File: src/rtl/turbo_pkg.sv
// Shared types and constants for the turbo-decoder survivor-path sequencer.
// Metrics are 16-bit sign-magnitude, with 100 representing 1.0.
package turbo_pkg;

  localparam int SM_W       = 16;
  localparam int SIGN_BIT   = 15;
  localparam int MAG_MSB    = 14;
  localparam int MAG_W      = 15;
  localparam int N_METRIC   = 8;
  localparam int METRIC_ONE = 100;

  typedef enum logic [2:0] {
    S_IDLE  = 3'd0,
    S_CLEAR = 3'd1,
    S_RUN   = 3'd2,
    S_TAIL  = 3'd3,
    S_DRAIN = 3'd4,
    S_DONE  = 3'd5
  } seq_state_e;

endpackage

File: src/rtl/sm_norm.sv
// Normalises one sign-magnitude branch metric: clamps the magnitude to MAX_MAG
// and folds negative zero onto positive zero.
module sm_norm
  import turbo_pkg::*;
#(
  parameter logic [MAG_W-1:0] MAX_MAG = MAG_W'(4*METRIC_ONE)
) (
  input  logic [SM_W-1:0] metric_i,
  output logic [SM_W-1:0] metric_o
);

  logic [MAG_W-1:0] mag;

  assign mag = metric_i[MAG_MSB:0];

  always_comb begin
    metric_o = metric_i;
    if (mag == '0) begin
      metric_o = '0;
    end else if (mag > MAX_MAG) begin
      metric_o = {metric_i[SIGN_BIT], MAX_MAG};
    end
  end

endmodule

File: src/rtl/survive_seq.sv
// Frame sequencer for the survivor-path datapath: feeds normalised branch
// metrics plus tail steps, and tags the datapath outputs with step indices.
//
// state   | meaning
// IDLE    | waiting for start
// CLEAR   | one-cycle state-metric initialise (dp_clr)
// RUN     | accepting K metric beats
// TAIL    | issuing TAIL_LEN zero-metric termination steps
// DRAIN   | waiting for the latency pipeline to empty
// DONE    | one-cycle frame-complete pulse
module survive_seq
  import turbo_pkg::*;
#(
  parameter int               K_W      = 12,
  parameter int               TAIL_LEN = 3,
  parameter int               DP_LAT   = 2,
  parameter logic [MAG_W-1:0] MAX_MAG  = MAG_W'(4*METRIC_ONE)
) (
  input  logic                  clk,
  input  logic                  rst,
  input  logic                  start,
  input  logic                  abort,
  input  logic [K_W-1:0]        cfg_len,
  input  logic                  in_valid,
  output logic                  in_ready,
  input  logic [N_METRIC*SM_W-1:0] in_metric,
  output logic                  dp_clr,
  output logic                  dp_en,
  output logic [SM_W-1:0]       dp_m11,
  output logic [SM_W-1:0]       dp_m21,
  output logic [SM_W-1:0]       dp_m31,
  output logic [SM_W-1:0]       dp_m41,
  output logic [SM_W-1:0]       dp_m12,
  output logic [SM_W-1:0]       dp_m22,
  output logic [SM_W-1:0]       dp_m32,
  output logic [SM_W-1:0]       dp_m42,
  output logic                  sv_valid,
  output logic [K_W-1:0]        sv_step,
  output logic                  sv_tail,
  output logic                  busy,
  output logic                  done,
  output logic                  err_len
);

  localparam logic [K_W-1:0] ONE_K     = K_W'(1);
  localparam logic [K_W-1:0] TAIL_LAST = K_W'(TAIL_LEN - 1);

  seq_state_e state_q, state_d;
  logic [K_W-1:0] k_q, k_d;
  logic [K_W-1:0] step_q, step_d;
  logic [K_W-1:0] dp_step_q, dp_step_d;
  logic           dp_en_q, dp_en_d;
  logic           dp_tail_q, dp_tail_d;
  logic           err_q, err_d;
  logic           pending;

  logic [N_METRIC-1:0][SM_W-1:0] norm;
  logic [N_METRIC-1:0][SM_W-1:0] dp_m_q, dp_m_d;

  logic [DP_LAT-1:0]          pipe_en_q;
  logic [DP_LAT-1:0]          pipe_tail_q;
  logic [DP_LAT-1:0][K_W-1:0] pipe_step_q;

  for (genvar g = 0; g < N_METRIC; g++) begin : g_norm
    sm_norm #(.MAX_MAG(MAX_MAG)) u_norm (
      .metric_i(in_metric[g*SM_W +: SM_W]),
      .metric_o(norm[g])
    );
  end

  assign in_ready = (state_q == S_RUN);
  assign pending  = dp_en_q || (|pipe_en_q);

  always_comb begin
    state_d   = state_q;
    k_d       = k_q;
    step_d    = step_q;
    dp_en_d   = 1'b0;
    dp_tail_d = 1'b0;
    dp_m_d    = '0;
    err_d     = 1'b0;
    case (state_q)
      S_IDLE: begin
        if (start) begin
          if (cfg_len != '0) begin
            k_d     = cfg_len;
            step_d  = '0;
            state_d = S_CLEAR;
          end else begin
            err_d = 1'b1;
          end
        end
      end
      S_CLEAR: state_d = S_RUN;
      S_RUN: begin
        if (in_valid) begin
          dp_en_d = 1'b1;
          dp_m_d  = norm;
          step_d  = step_q + ONE_K;
          if (step_q == k_q - ONE_K) state_d = S_TAIL;
        end
      end
      S_TAIL: begin
        dp_en_d   = 1'b1;
        dp_tail_d = 1'b1;
        step_d    = step_q + ONE_K;
        if (step_q == k_q + TAIL_LAST) state_d = S_DRAIN;
      end
      S_DRAIN: begin
        if (!pending) state_d = S_DONE;
      end
      S_DONE:  state_d = S_IDLE;
      default: state_d = S_IDLE;
    endcase
    // abort wins over everything, including a start sampled in IDLE
    if (abort) begin
      state_d   = S_IDLE;
      dp_en_d   = 1'b0;
      dp_tail_d = 1'b0;
      dp_m_d    = '0;
      err_d     = 1'b0;
    end
    dp_step_d = dp_en_d ? step_q : '0;
  end

  always_ff @(posedge clk or posedge rst) begin
    if (rst) begin
      state_q     <= S_IDLE;
      k_q         <= '0;
      step_q      <= '0;
      dp_step_q   <= '0;
      dp_en_q     <= 1'b0;
      dp_tail_q   <= 1'b0;
      dp_m_q      <= '0;
      err_q       <= 1'b0;
      pipe_en_q   <= '0;
      pipe_tail_q <= '0;
      pipe_step_q <= '0;
    end else begin
      state_q   <= state_d;
      k_q       <= k_d;
      step_q    <= step_d;
      dp_step_q <= dp_step_d;
      dp_en_q   <= dp_en_d;
      dp_tail_q <= dp_tail_d;
      dp_m_q    <= dp_m_d;
      err_q     <= err_d;
      if (abort) begin
        pipe_en_q   <= '0;
        pipe_tail_q <= '0;
        pipe_step_q <= '0;
      end else begin
        for (int i = DP_LAT - 1; i > 0; i--) begin
          pipe_en_q[i]   <= pipe_en_q[i-1];
          pipe_tail_q[i] <= pipe_tail_q[i-1];
          pipe_step_q[i] <= pipe_step_q[i-1];
        end
        pipe_en_q[0]   <= dp_en_q;
        pipe_tail_q[0] <= dp_tail_q;
        pipe_step_q[0] <= dp_step_q;
      end
    end
  end

  assign dp_clr   = (state_q == S_CLEAR);
  assign dp_en    = dp_en_q;
  assign dp_m11   = dp_m_q[0];
  assign dp_m21   = dp_m_q[1];
  assign dp_m31   = dp_m_q[2];
  assign dp_m41   = dp_m_q[3];
  assign dp_m12   = dp_m_q[4];
  assign dp_m22   = dp_m_q[5];
  assign dp_m32   = dp_m_q[6];
  assign dp_m42   = dp_m_q[7];
  assign sv_valid = pipe_en_q[DP_LAT-1];
  assign sv_step  = pipe_step_q[DP_LAT-1];
  assign sv_tail  = pipe_tail_q[DP_LAT-1];
  assign busy     = (state_q != S_IDLE);
  assign done     = (state_q == S_DONE);
  assign err_len  = err_q;

endmodule

File: config.mk
export PLATFORM = ihp-sg13g2
export DESIGN_NAME = survive_seq
export DESIGN_NICKNAME = d
export VERILOG_FILES = /design/src/rtl/turbo_pkg.sv /design/src/rtl/sm_norm.sv /design/src/rtl/survive_seq.sv
export SDC_FILE = /design/constraint.sdc
export NUM_CORES = 1
export LEC_CHECK = 0
export BUFFER_PORTS_ARGS = -buffer_cell sg13g2_buf_1
export CAP_MARGIN = 0
export CORE_ASPECT_RATIO = 1.75
export CORE_UTILIZATION = 44
export CTS_CLUSTER_SIZE = 8
export DETAILED_ROUTE_END_ITERATION = 10
export GPL_TIMING_DRIVEN = 0
export HOLD_SLACK_MARGIN = 0.08
export PLACE_DENSITY = 0.83
export REMOVE_ABC_BUFFERS = 1
export SLEW_MARGIN = 20
export SYNTH_ARGS = -nofsm -noshare
export SYNTH_HDL_FRONTEND = slang
export SYNTH_SLANG_ARGS = --single-unit
File: constraint.sdc
create_clock -name clk -period 2.8 [get_ports clk]
set_input_delay 0.14 -clock clk [delete_from_list [all_inputs] [get_ports clk]]
set_output_delay 0.14 -clock clk [all_outputs]
set_load 0.03 [all_outputs]
File: ihp-sg13g2_excerpts/config.mk
# Some lines of ihp-sg13g2/config.mk
# The design's config.mk overrides what is set with ?=.
export DONT_USE_CELLS += \
sg13g2_lgcp_1 \
sg13g2_sighold \
sg13g2_slgcp_1 \
sg13g2_dfrbp_2
export MIN_ROUTING_LAYER    ?= Metal2
export MAX_ROUTING_LAYER    ?= Metal5
File: ihp-sg13g2_excerpts/tech.lef
# Some lines of ihp-sg13g2/lef/sg13g2_tech.lef
LAYER Metal1
  TYPE ROUTING ;
  DIRECTION HORIZONTAL ;
  PITCH 0.42 ;
  WIDTH 0.16 ;
END Metal1
LAYER Metal2
  TYPE ROUTING ;
  DIRECTION VERTICAL ;
  PITCH 0.48 ;
  WIDTH 0.20 ;
END Metal2
LAYER Metal3
  TYPE ROUTING ;
  DIRECTION HORIZONTAL ;
  PITCH 0.42 ;
  WIDTH 0.20 ;
END Metal3
LAYER Metal4
  TYPE ROUTING ;
  DIRECTION VERTICAL ;
  PITCH 0.48 ;
  WIDTH 0.20 ;
END Metal4
LAYER Metal5
  TYPE ROUTING ;
  DIRECTION HORIZONTAL ;
  PITCH 0.42 ;
  WIDTH 0.20 ;
END Metal5
# Some lines of ihp-sg13g2/lef/sg13g2_stdcell.lef
SITE CoreSite
  CLASS CORE ;
  SIZE 0.48 BY 3.78 ;
END CoreSite
File: ihp-sg13g2_excerpts/setRC.tcl
# Some lines of ihp-sg13g2/setRC.tcl
# Resistance in kohm and capacitance in pF, per um of wire. Final timing uses extracted values instead.
set_layer_rc -layer Metal2 -resistance 2.53519E-03 -capacitance 1.69121E-04
set_layer_rc -layer Metal3 -resistance 1.54329E-03 -capacitance 1.82832E-04
set_layer_rc -layer Metal4 -resistance 6.31424E-04 -capacitance 1.66454E-04
set_layer_rc -layer Metal5 -resistance 6.84051E-04 -capacitance 8.57431E-05
set_wire_rc -signal -resistance 2.07259E-03 -capacitance 1.73072E-04
set_wire_rc -clock -resistance 2.48603E-03 -capacitance 1.44812E-04
File: ihp-sg13g2_excerpts/cells.lib
/* An excerpt, not the whole library; the values are those that the flow read. Cells: for some kinds
   of gate, the type with the most total area after synthesis. It also covers part of the worst
   setup path after synthesis. Some of that path's arcs have their delay table, with only the index
   points near the path's slews and loads. Of an arc's conditions, only those that set its delay on
   the path are kept. Everything else is left out. */
/* ihp-sg13g2/lib/sg13g2_stdcell_typ_1p20V_25C.lib */
library (sg13g2_stdcell_typ_1p20V_25C) {
  delay_model : table_lookup;
  capacitive_load_unit (1,pf);
  leakage_power_unit : "1pW";
  time_unit : "1ns";
  voltage_unit : "1V";
  nom_temperature : 25;
  nom_voltage : 1.2;
  operating_conditions (sg13g2_stdcell_typ_1p20V_25C) {
    process : 1;
    temperature : 25;
    voltage : 1.2;
  }
  lu_table_template (TIMING_DELAY_7x7ds1) {
    variable_1 : input_net_transition;
    variable_2 : total_output_net_capacitance;
  }
  cell (sg13g2_and2_1) {
    area : 9.072;
    cell_leakage_power : 137.61;
    pin (X) {
      direction : "output";
      function : "(A*B)";
    }
    pin (A) {
      direction : "input";
      capacitance : 0.00254256;
      rise_capacitance : 0.00254437;
      fall_capacitance : 0.00254074;
    }
    pin (B) {
      direction : "input";
      capacitance : 0.00253612;
      rise_capacitance : 0.0025895;
      fall_capacitance : 0.00248274;
    }
  }
  cell (sg13g2_buf_1) {
    area : 7.2576;
    cell_leakage_power : 110.317;
    pin (X) {
      direction : "output";
      function : "A";
    }
    pin (A) {
      direction : "input";
      capacitance : 0.00226339;
      rise_capacitance : 0.00229273;
      fall_capacitance : 0.00223405;
    }
  }
  cell (sg13g2_buf_16) {
    area : 45.36;
    pin (X) {
      direction : "output";
      function : "A";
      timing () {
        related_pin : "A";
        timing_sense : positive_unate;
        timing_type : combinational;
        cell_fall (TIMING_DELAY_7x7ds1) {
          index_1 ("0.0186, 0.0966");
          index_2 ("0.001, 0.3744");
          values ( \
            "0.0631229, 0.12956", \
            "0.100157, 0.167888" \
          );
        }
      }
    }
    pin (A) {
      direction : "input";
      capacitance : 0.0170499;
      rise_capacitance : 0.0173358;
      fall_capacitance : 0.016764;
    }
  }
  cell (sg13g2_dfrbpq_1) {
    area : 48.9888;
    cell_leakage_power : 510.516;
    pin (Q) {
      direction : "output";
      function : "IQ";
    }
    pin (CLK) {
      direction : "input";
      capacitance : 0.00276968;
      rise_capacitance : 0.00296935;
      fall_capacitance : 0.00253673;
    }
    pin (D) {
      direction : "input";
      capacitance : 0.00141962;
      rise_capacitance : 0.00140953;
      fall_capacitance : 0.00142972;
    }
    pin (RESET_B) {
      direction : "input";
      capacitance : 0.00508666;
      rise_capacitance : 0.00509659;
      fall_capacitance : 0.00507838;
    }
    ff (IQ,IQN) {
      clear : "RESET_B'";
      clocked_on : "CLK";
      next_state : "D";
    }
  }
  cell (sg13g2_nand2b_1) {
    area : 9.072;
    pin (Y) {
      direction : "output";
      function : "!(!A_N*B)";
      timing () {
        related_pin : "A_N";
        timing_sense : positive_unate;
        timing_type : combinational;
        cell_fall (TIMING_DELAY_7x7ds1) {
          index_1 ("0.0186, 0.0966");
          index_2 ("0.001, 0.0234");
          values ( \
            "0.0626503, 0.158686", \
            "0.0948581, 0.191487" \
          );
        }
      }
    }
    pin (A_N) {
      direction : "input";
      capacitance : 0.00224218;
      rise_capacitance : 0.0022721;
      fall_capacitance : 0.00221226;
    }
    pin (B) {
      direction : "input";
      capacitance : 0.00302537;
      rise_capacitance : 0.00314371;
      fall_capacitance : 0.00290704;
    }
  }
  cell (sg13g2_nor2_1) {
    area : 7.2576;
    cell_leakage_power : 82.9235;
    pin (Y) {
      direction : "output";
      function : "!(A+B)";
    }
    pin (A) {
      direction : "input";
      capacitance : 0.00304068;
      rise_capacitance : 0.00301218;
      fall_capacitance : 0.00306918;
    }
    pin (B) {
      direction : "input";
      capacitance : 0.00291906;
      rise_capacitance : 0.00299277;
      fall_capacitance : 0.00284534;
    }
  }
  cell (sg13g2_nor2_2) {
    area : 10.8864;
    pin (Y) {
      direction : "output";
      function : "!(A+B)";
      timing () {
        related_pin : "B";
        timing_sense : negative_unate;
        timing_type : combinational;
        cell_rise (TIMING_DELAY_7x7ds1) {
          index_1 ("0.0186, 0.0966");
          index_2 ("0.001, 0.0234");
          values ( \
            "0.0310609, 0.0993172", \
            "0.0515849, 0.133242" \
          );
        }
      }
    }
    pin (A) {
      direction : "input";
      capacitance : 0.00580332;
      rise_capacitance : 0.0057576;
      fall_capacitance : 0.00584904;
    }
    pin (B) {
      direction : "input";
      capacitance : 0.00560432;
      rise_capacitance : 0.00575112;
      fall_capacitance : 0.00545751;
    }
  }
  cell (sg13g2_xor2_1) {
    area : 14.5152;
    pin (X) {
      direction : "output";
      function : "(A^B)";
      timing () {
        related_pin : "B";
        timing_sense : positive_unate;
        timing_type : combinational;
        when : "!A";
        cell_fall (TIMING_DELAY_7x7ds1) {
          index_1 ("0.0966, 0.174");
          index_2 ("0.001, 0.0234");
          values ( \
            "0.112178, 0.174534", \
            "0.133433, 0.197358" \
          );
        }
      }
    }
    pin (A) {
      direction : "input";
      capacitance : 0.00574527;
      rise_capacitance : 0.00581365;
      fall_capacitance : 0.00567688;
    }
    pin (B) {
      direction : "input";
      capacitance : 0.00513561;
      rise_capacitance : 0.00521677;
      fall_capacitance : 0.00505445;
    }
  }
}
The excerpt's cells in the synthesized netlist
- cells by type (cell ; number ; area of all instances (um^2)):
    dfrbpq_1 ; 150 ; 7348.3
    and2_1 ; 80 ; 725.8
    buf_1 ; 90 ; 653.2
    nor2_1 ; 65 ; 471.7
    xor2_1 ; 8 ; 116.1
    nand2b_1 ; 8 ; 72.6
    buf_16 ; 1 ; 45.4
    nor2_2 ; 1 ; 10.9
    other types (24) ; 282 ; 2888.4
    total ; 685 ; 12332.4

Worst setup path after synthesis, arc by arc
Ideal clock, no wire load.
- kind: flip-flop to flip-flop
- clock arrival at the launching flip-flop: 0.0000 ns
- arc by arc (cell ; timing arc ; edges ; slew at the input (ns) ; load (pF) ; cell delay (ns)):
    dfrbpq_1 ; CLK -> Q ; rise -> fall ; 0.0000 ; 0.0196 ; 0.1908
    buf_16 ; A -> X ; fall -> fall ; 0.0678 ; 0.0283 ; 0.0914
    nand2b_1 ; A_N -> Y ; fall -> fall ; 0.0229 ; 0.0030 ; 0.0728
    a221oi_1 ; A2 -> Y ; fall -> rise ; 0.0332 ; 0.0057 ; 0.1665
    nand4_1 ; C -> Y ; rise -> fall ; 0.1405 ; 0.0166 ; 0.2451
    nor4_2 ; C -> Y ; fall -> rise ; 0.2179 ; 0.0144 ; 0.2235
    nand4_1 ; D -> Y ; rise -> fall ; 0.1981 ; 0.0050 ; 0.1648
    xor2_1 ; B -> X ; fall -> fall ; 0.1028 ; 0.0055 ; 0.1263
    nor2_2 ; B -> Y ; fall -> rise ; 0.0661 ; 0.0014 ; 0.0450
- arrival time: 1.3261 ns
- data required time: 2.6797 ns
- slack: 1.3536 ns

==> out/results.tsv <==
stage	metric	value	unit
finish	layout_common_cells	buf_1 (291), dfrbpq_1 (150), dlygate4sd3_1 (105)	
clock_tree	tritoncts	done	
timing	fmax	0.546	GHz
synth	yosysTopAreaCell	dfrbpq_1	
clock_tree	clk_path_buf_depth	3	
timing	slew_headroom	85.7	%
global_routing	grt_max_degree	17	
finish	drive_gt1_share	4.69	%
synth	synth_top_area_share	59.6	%
clock_tree	root_buffer	buf_8	
drt	firstDrtPassIters	4	
placed_design	place_area	14000	um2
min_path	min_to	dp_m22[7]	
timing	finalSetupViolCount	0	
global_routing	gr-usage-all-layers	10.5	%
die	coreArea	27700	um2
min_path	hold_class	input pin to flop	
drt	route.detailed.drc	0	
timing	hold_viol_final	0	
setup_path	startpoint_type	input pin	
die	rows	58	
finish	finish.utilization	62.3	%
finish	fill_cells	1282	
clock_tree	cts_resized	0	
synth	seq_area_frac_synth	59.6	%
drt	vias	6152	
drt	via_per_inst	5.65	
setup_path	r2r_cells	8	
die	taps	0	
drt	wl_metal4	2650	um
clock_tree	cts.sinks	150	
finish	nNetsFinal	1225	
synth	synthesis.area	12300	um2
flow_run	maxCapViolCount	0	
timing	maxSlewViolCount	0	
setup_path	critPathRequiredTime	3040	ps
synth	synth-seq-cells	150	
die	dieArea	41400	um2
synth	synth_area_leaders	dfrbpq_1 (60%), and2_1 (5.9%), buf_1 (5.3%)	
timing	min_period	1830	ps
setup_path	r2r_start	k_q[1]	
setup_path	worstPathMaxFanout	8	
synth	synthDistinctLibCells	32	
pwr	peakVddDrop	7.87	mV
global_routing	grt_pass1_vias	5952	
placed_design	io_buffers	244	
timing	fin_skew	7.62	ps
drt	drtIter0Drc	464	
synth	synthCells	685	
timing	final.period_utilization	65.4	%
drt	wl_per_cell	29.9	um
timing	rsz0062_at_grt	no	
pwr	power_density	390	nW/um2
timing	drv_fanout	1	
clock_tree	tritoncts.num_buffers	49	
pwr	p_total	6720	uW
setup_path	cp_data_arrival_time	2070	ps
drt	wl_metal2	17000	um
run_status	outcome	finished with violations	
clock_tree	post-cts-setup-buffers	0	
pwr	leakage	0.802	uW
setup_path	rr_endpoint	state_q[2]	
min_path	whs_path_depth	5	
synth	syn_area_per_cell	18.0	um2
finish	final_area	17200	um2
die	start_util	44.6	%
finish	diodes	0	
global_routing	grt_pass1_wl	47700	um
drt	drtAntennaViolNets	0	
finish	synthToLayoutAreaGrowth	39.7	%
min_path	hp-start	in_metric[93]	
clock_tree	clk_latency	360	ps
clock_tree	cts_max_level	5	
placed_design	place_congestion	0.576	
global_routing	grt-ovfl-total	0	
finish	final_common_cell	buf_1	
die	ioPinCount	293	
synth	yosys_warnings	1	
run_status	violations	fanout limit	
clock_tree	cts_hold_buf	105	
setup_path	reg2reg_setup_slack	980	ps
die	dieWidth	162	um
global_routing	antenna_found_initial	0	
drt	wl_metal3	12900	um
setup_path	worstSetupPathType	input pin to flop	
timing	tightest_slew	359	ps
timing	whs	87.3	ps
setup_path	crit_path_end_kind	flop	
drt	routed_wl	32600	um
timing	tns	0	ps
die	dieHeight	256	um
clock_tree	path_clk_slew	30	ps
synth	synth-main-ff-cell	dfrbpq_1	
placed_design	place.detailed.hpwl	22000	um
[cell usage after synthesis (2+ instances only)]
| cell | instances |
|---|---|
| and2_1 | 80 |
| or2_1 | 2 |
| and3_1 | 6 |
| nand3b_1 | 2 |
| nand4_1 | 4 |
| a21o_1 | 3 |
| nor2b_1 | 36 |
| nor2_1 | 65 |
| buf_1 | 90 |
| a221oi_1 | 4 |
| buf_8 | 4 |
| buf_2 | 4 |
| dfrbpq_1 | 150 |
| nand3_1 | 6 |
| a21oi_1 | 39 |
| nor4_1 | 27 |
| a22oi_1 | 2 |
| nor3_1 | 25 |
| nand2_1 | 38 |
| xnor2_1 | 17 |
| or4_1 | 5 |
| mux2_1 | 18 |
| o21ai_1 | 11 |
| inv_1 | 24 |
| or3_1 | 2 |
| xor2_1 | 8 |
| nand2b_1 | 8 |
[where the power goes]
part	internal [uW]	switching [uW]
registers	3160	121
clock network	1700	749
logic	443	541
total	5310	1410
[worst max path at each step]
stage / startpoint / end / slack (ps)
6_report: abort / dp_m22[15] / 970
5_1_grt: abort / dp_m22[15] / 790
4_1_cts: abort / dp_m22[15] / 890
3_5_place_dp: abort / dp_step_q[10] / 950
3_3_place_gp: rst / step_q[6] / -910
2_1_floorplan: rst / dp_en / -100
[flip-flops by register name, indices dropped and copies added, names as in the netlist, 12 cells and up]
signal and flops:
step_q 12, k_q 12, sv_step 12, dp_step_q 12, pipe_step_q 12
[through the flow]
step / setup WS, ps / std cells
after floorplan: -104 / 633
after CTS: 889 / 1088
final: 969 / 1088
after global routing: 785 / 1088
after global placement: -911 / 877
after detailed placement: 953 / 924
[metal layers]
layer   GRT usage, %  vias to the layer above  part of all wire [%]
Metal3          13.9                      326                    39
Metal5             0                        -                  0.15
Metal2          28.2                     2758                    52
Metal4          1.58                        4                   8.1
Metal1             -                     3064                     -
[logic make-up after synthesis]
| kind of cell | Yosys count | synth area share [%] |
|---|---|---|
| flops | 150 | 59.6 |
| xor+xnor | 25 | 2.94 |
| mux | 18 | 2.65 |
| other cells | 1 | 0.0588 |
| buf+inv | 123 | 7.78 |
| simple gates | 309 | 22.3 |
| compound gates | 59 | 4.63 |
[cell type report]
class	count	area, um2	area share, %
sequential	150	7350	42.6
clock buffer	49	1500	8.73
timing repair buffer	396	3830	22.2
tie	48	348	2.02
clock inverter	10	54.4	0.316
multi-input combinational	411	4020	23.3
inverter	24	131	0.758
[critical path, stage by stage]
cell and delay, ps:
dlygate4sd3_1 360, buf_1 60, buf_1 130, buf_1 170
nor3_1 170, and2_1 200, buf_1 260, nand2_1 120
a21oi_1 80, dlygate4sd3_1 370
(Power assumes the default switching activity.)
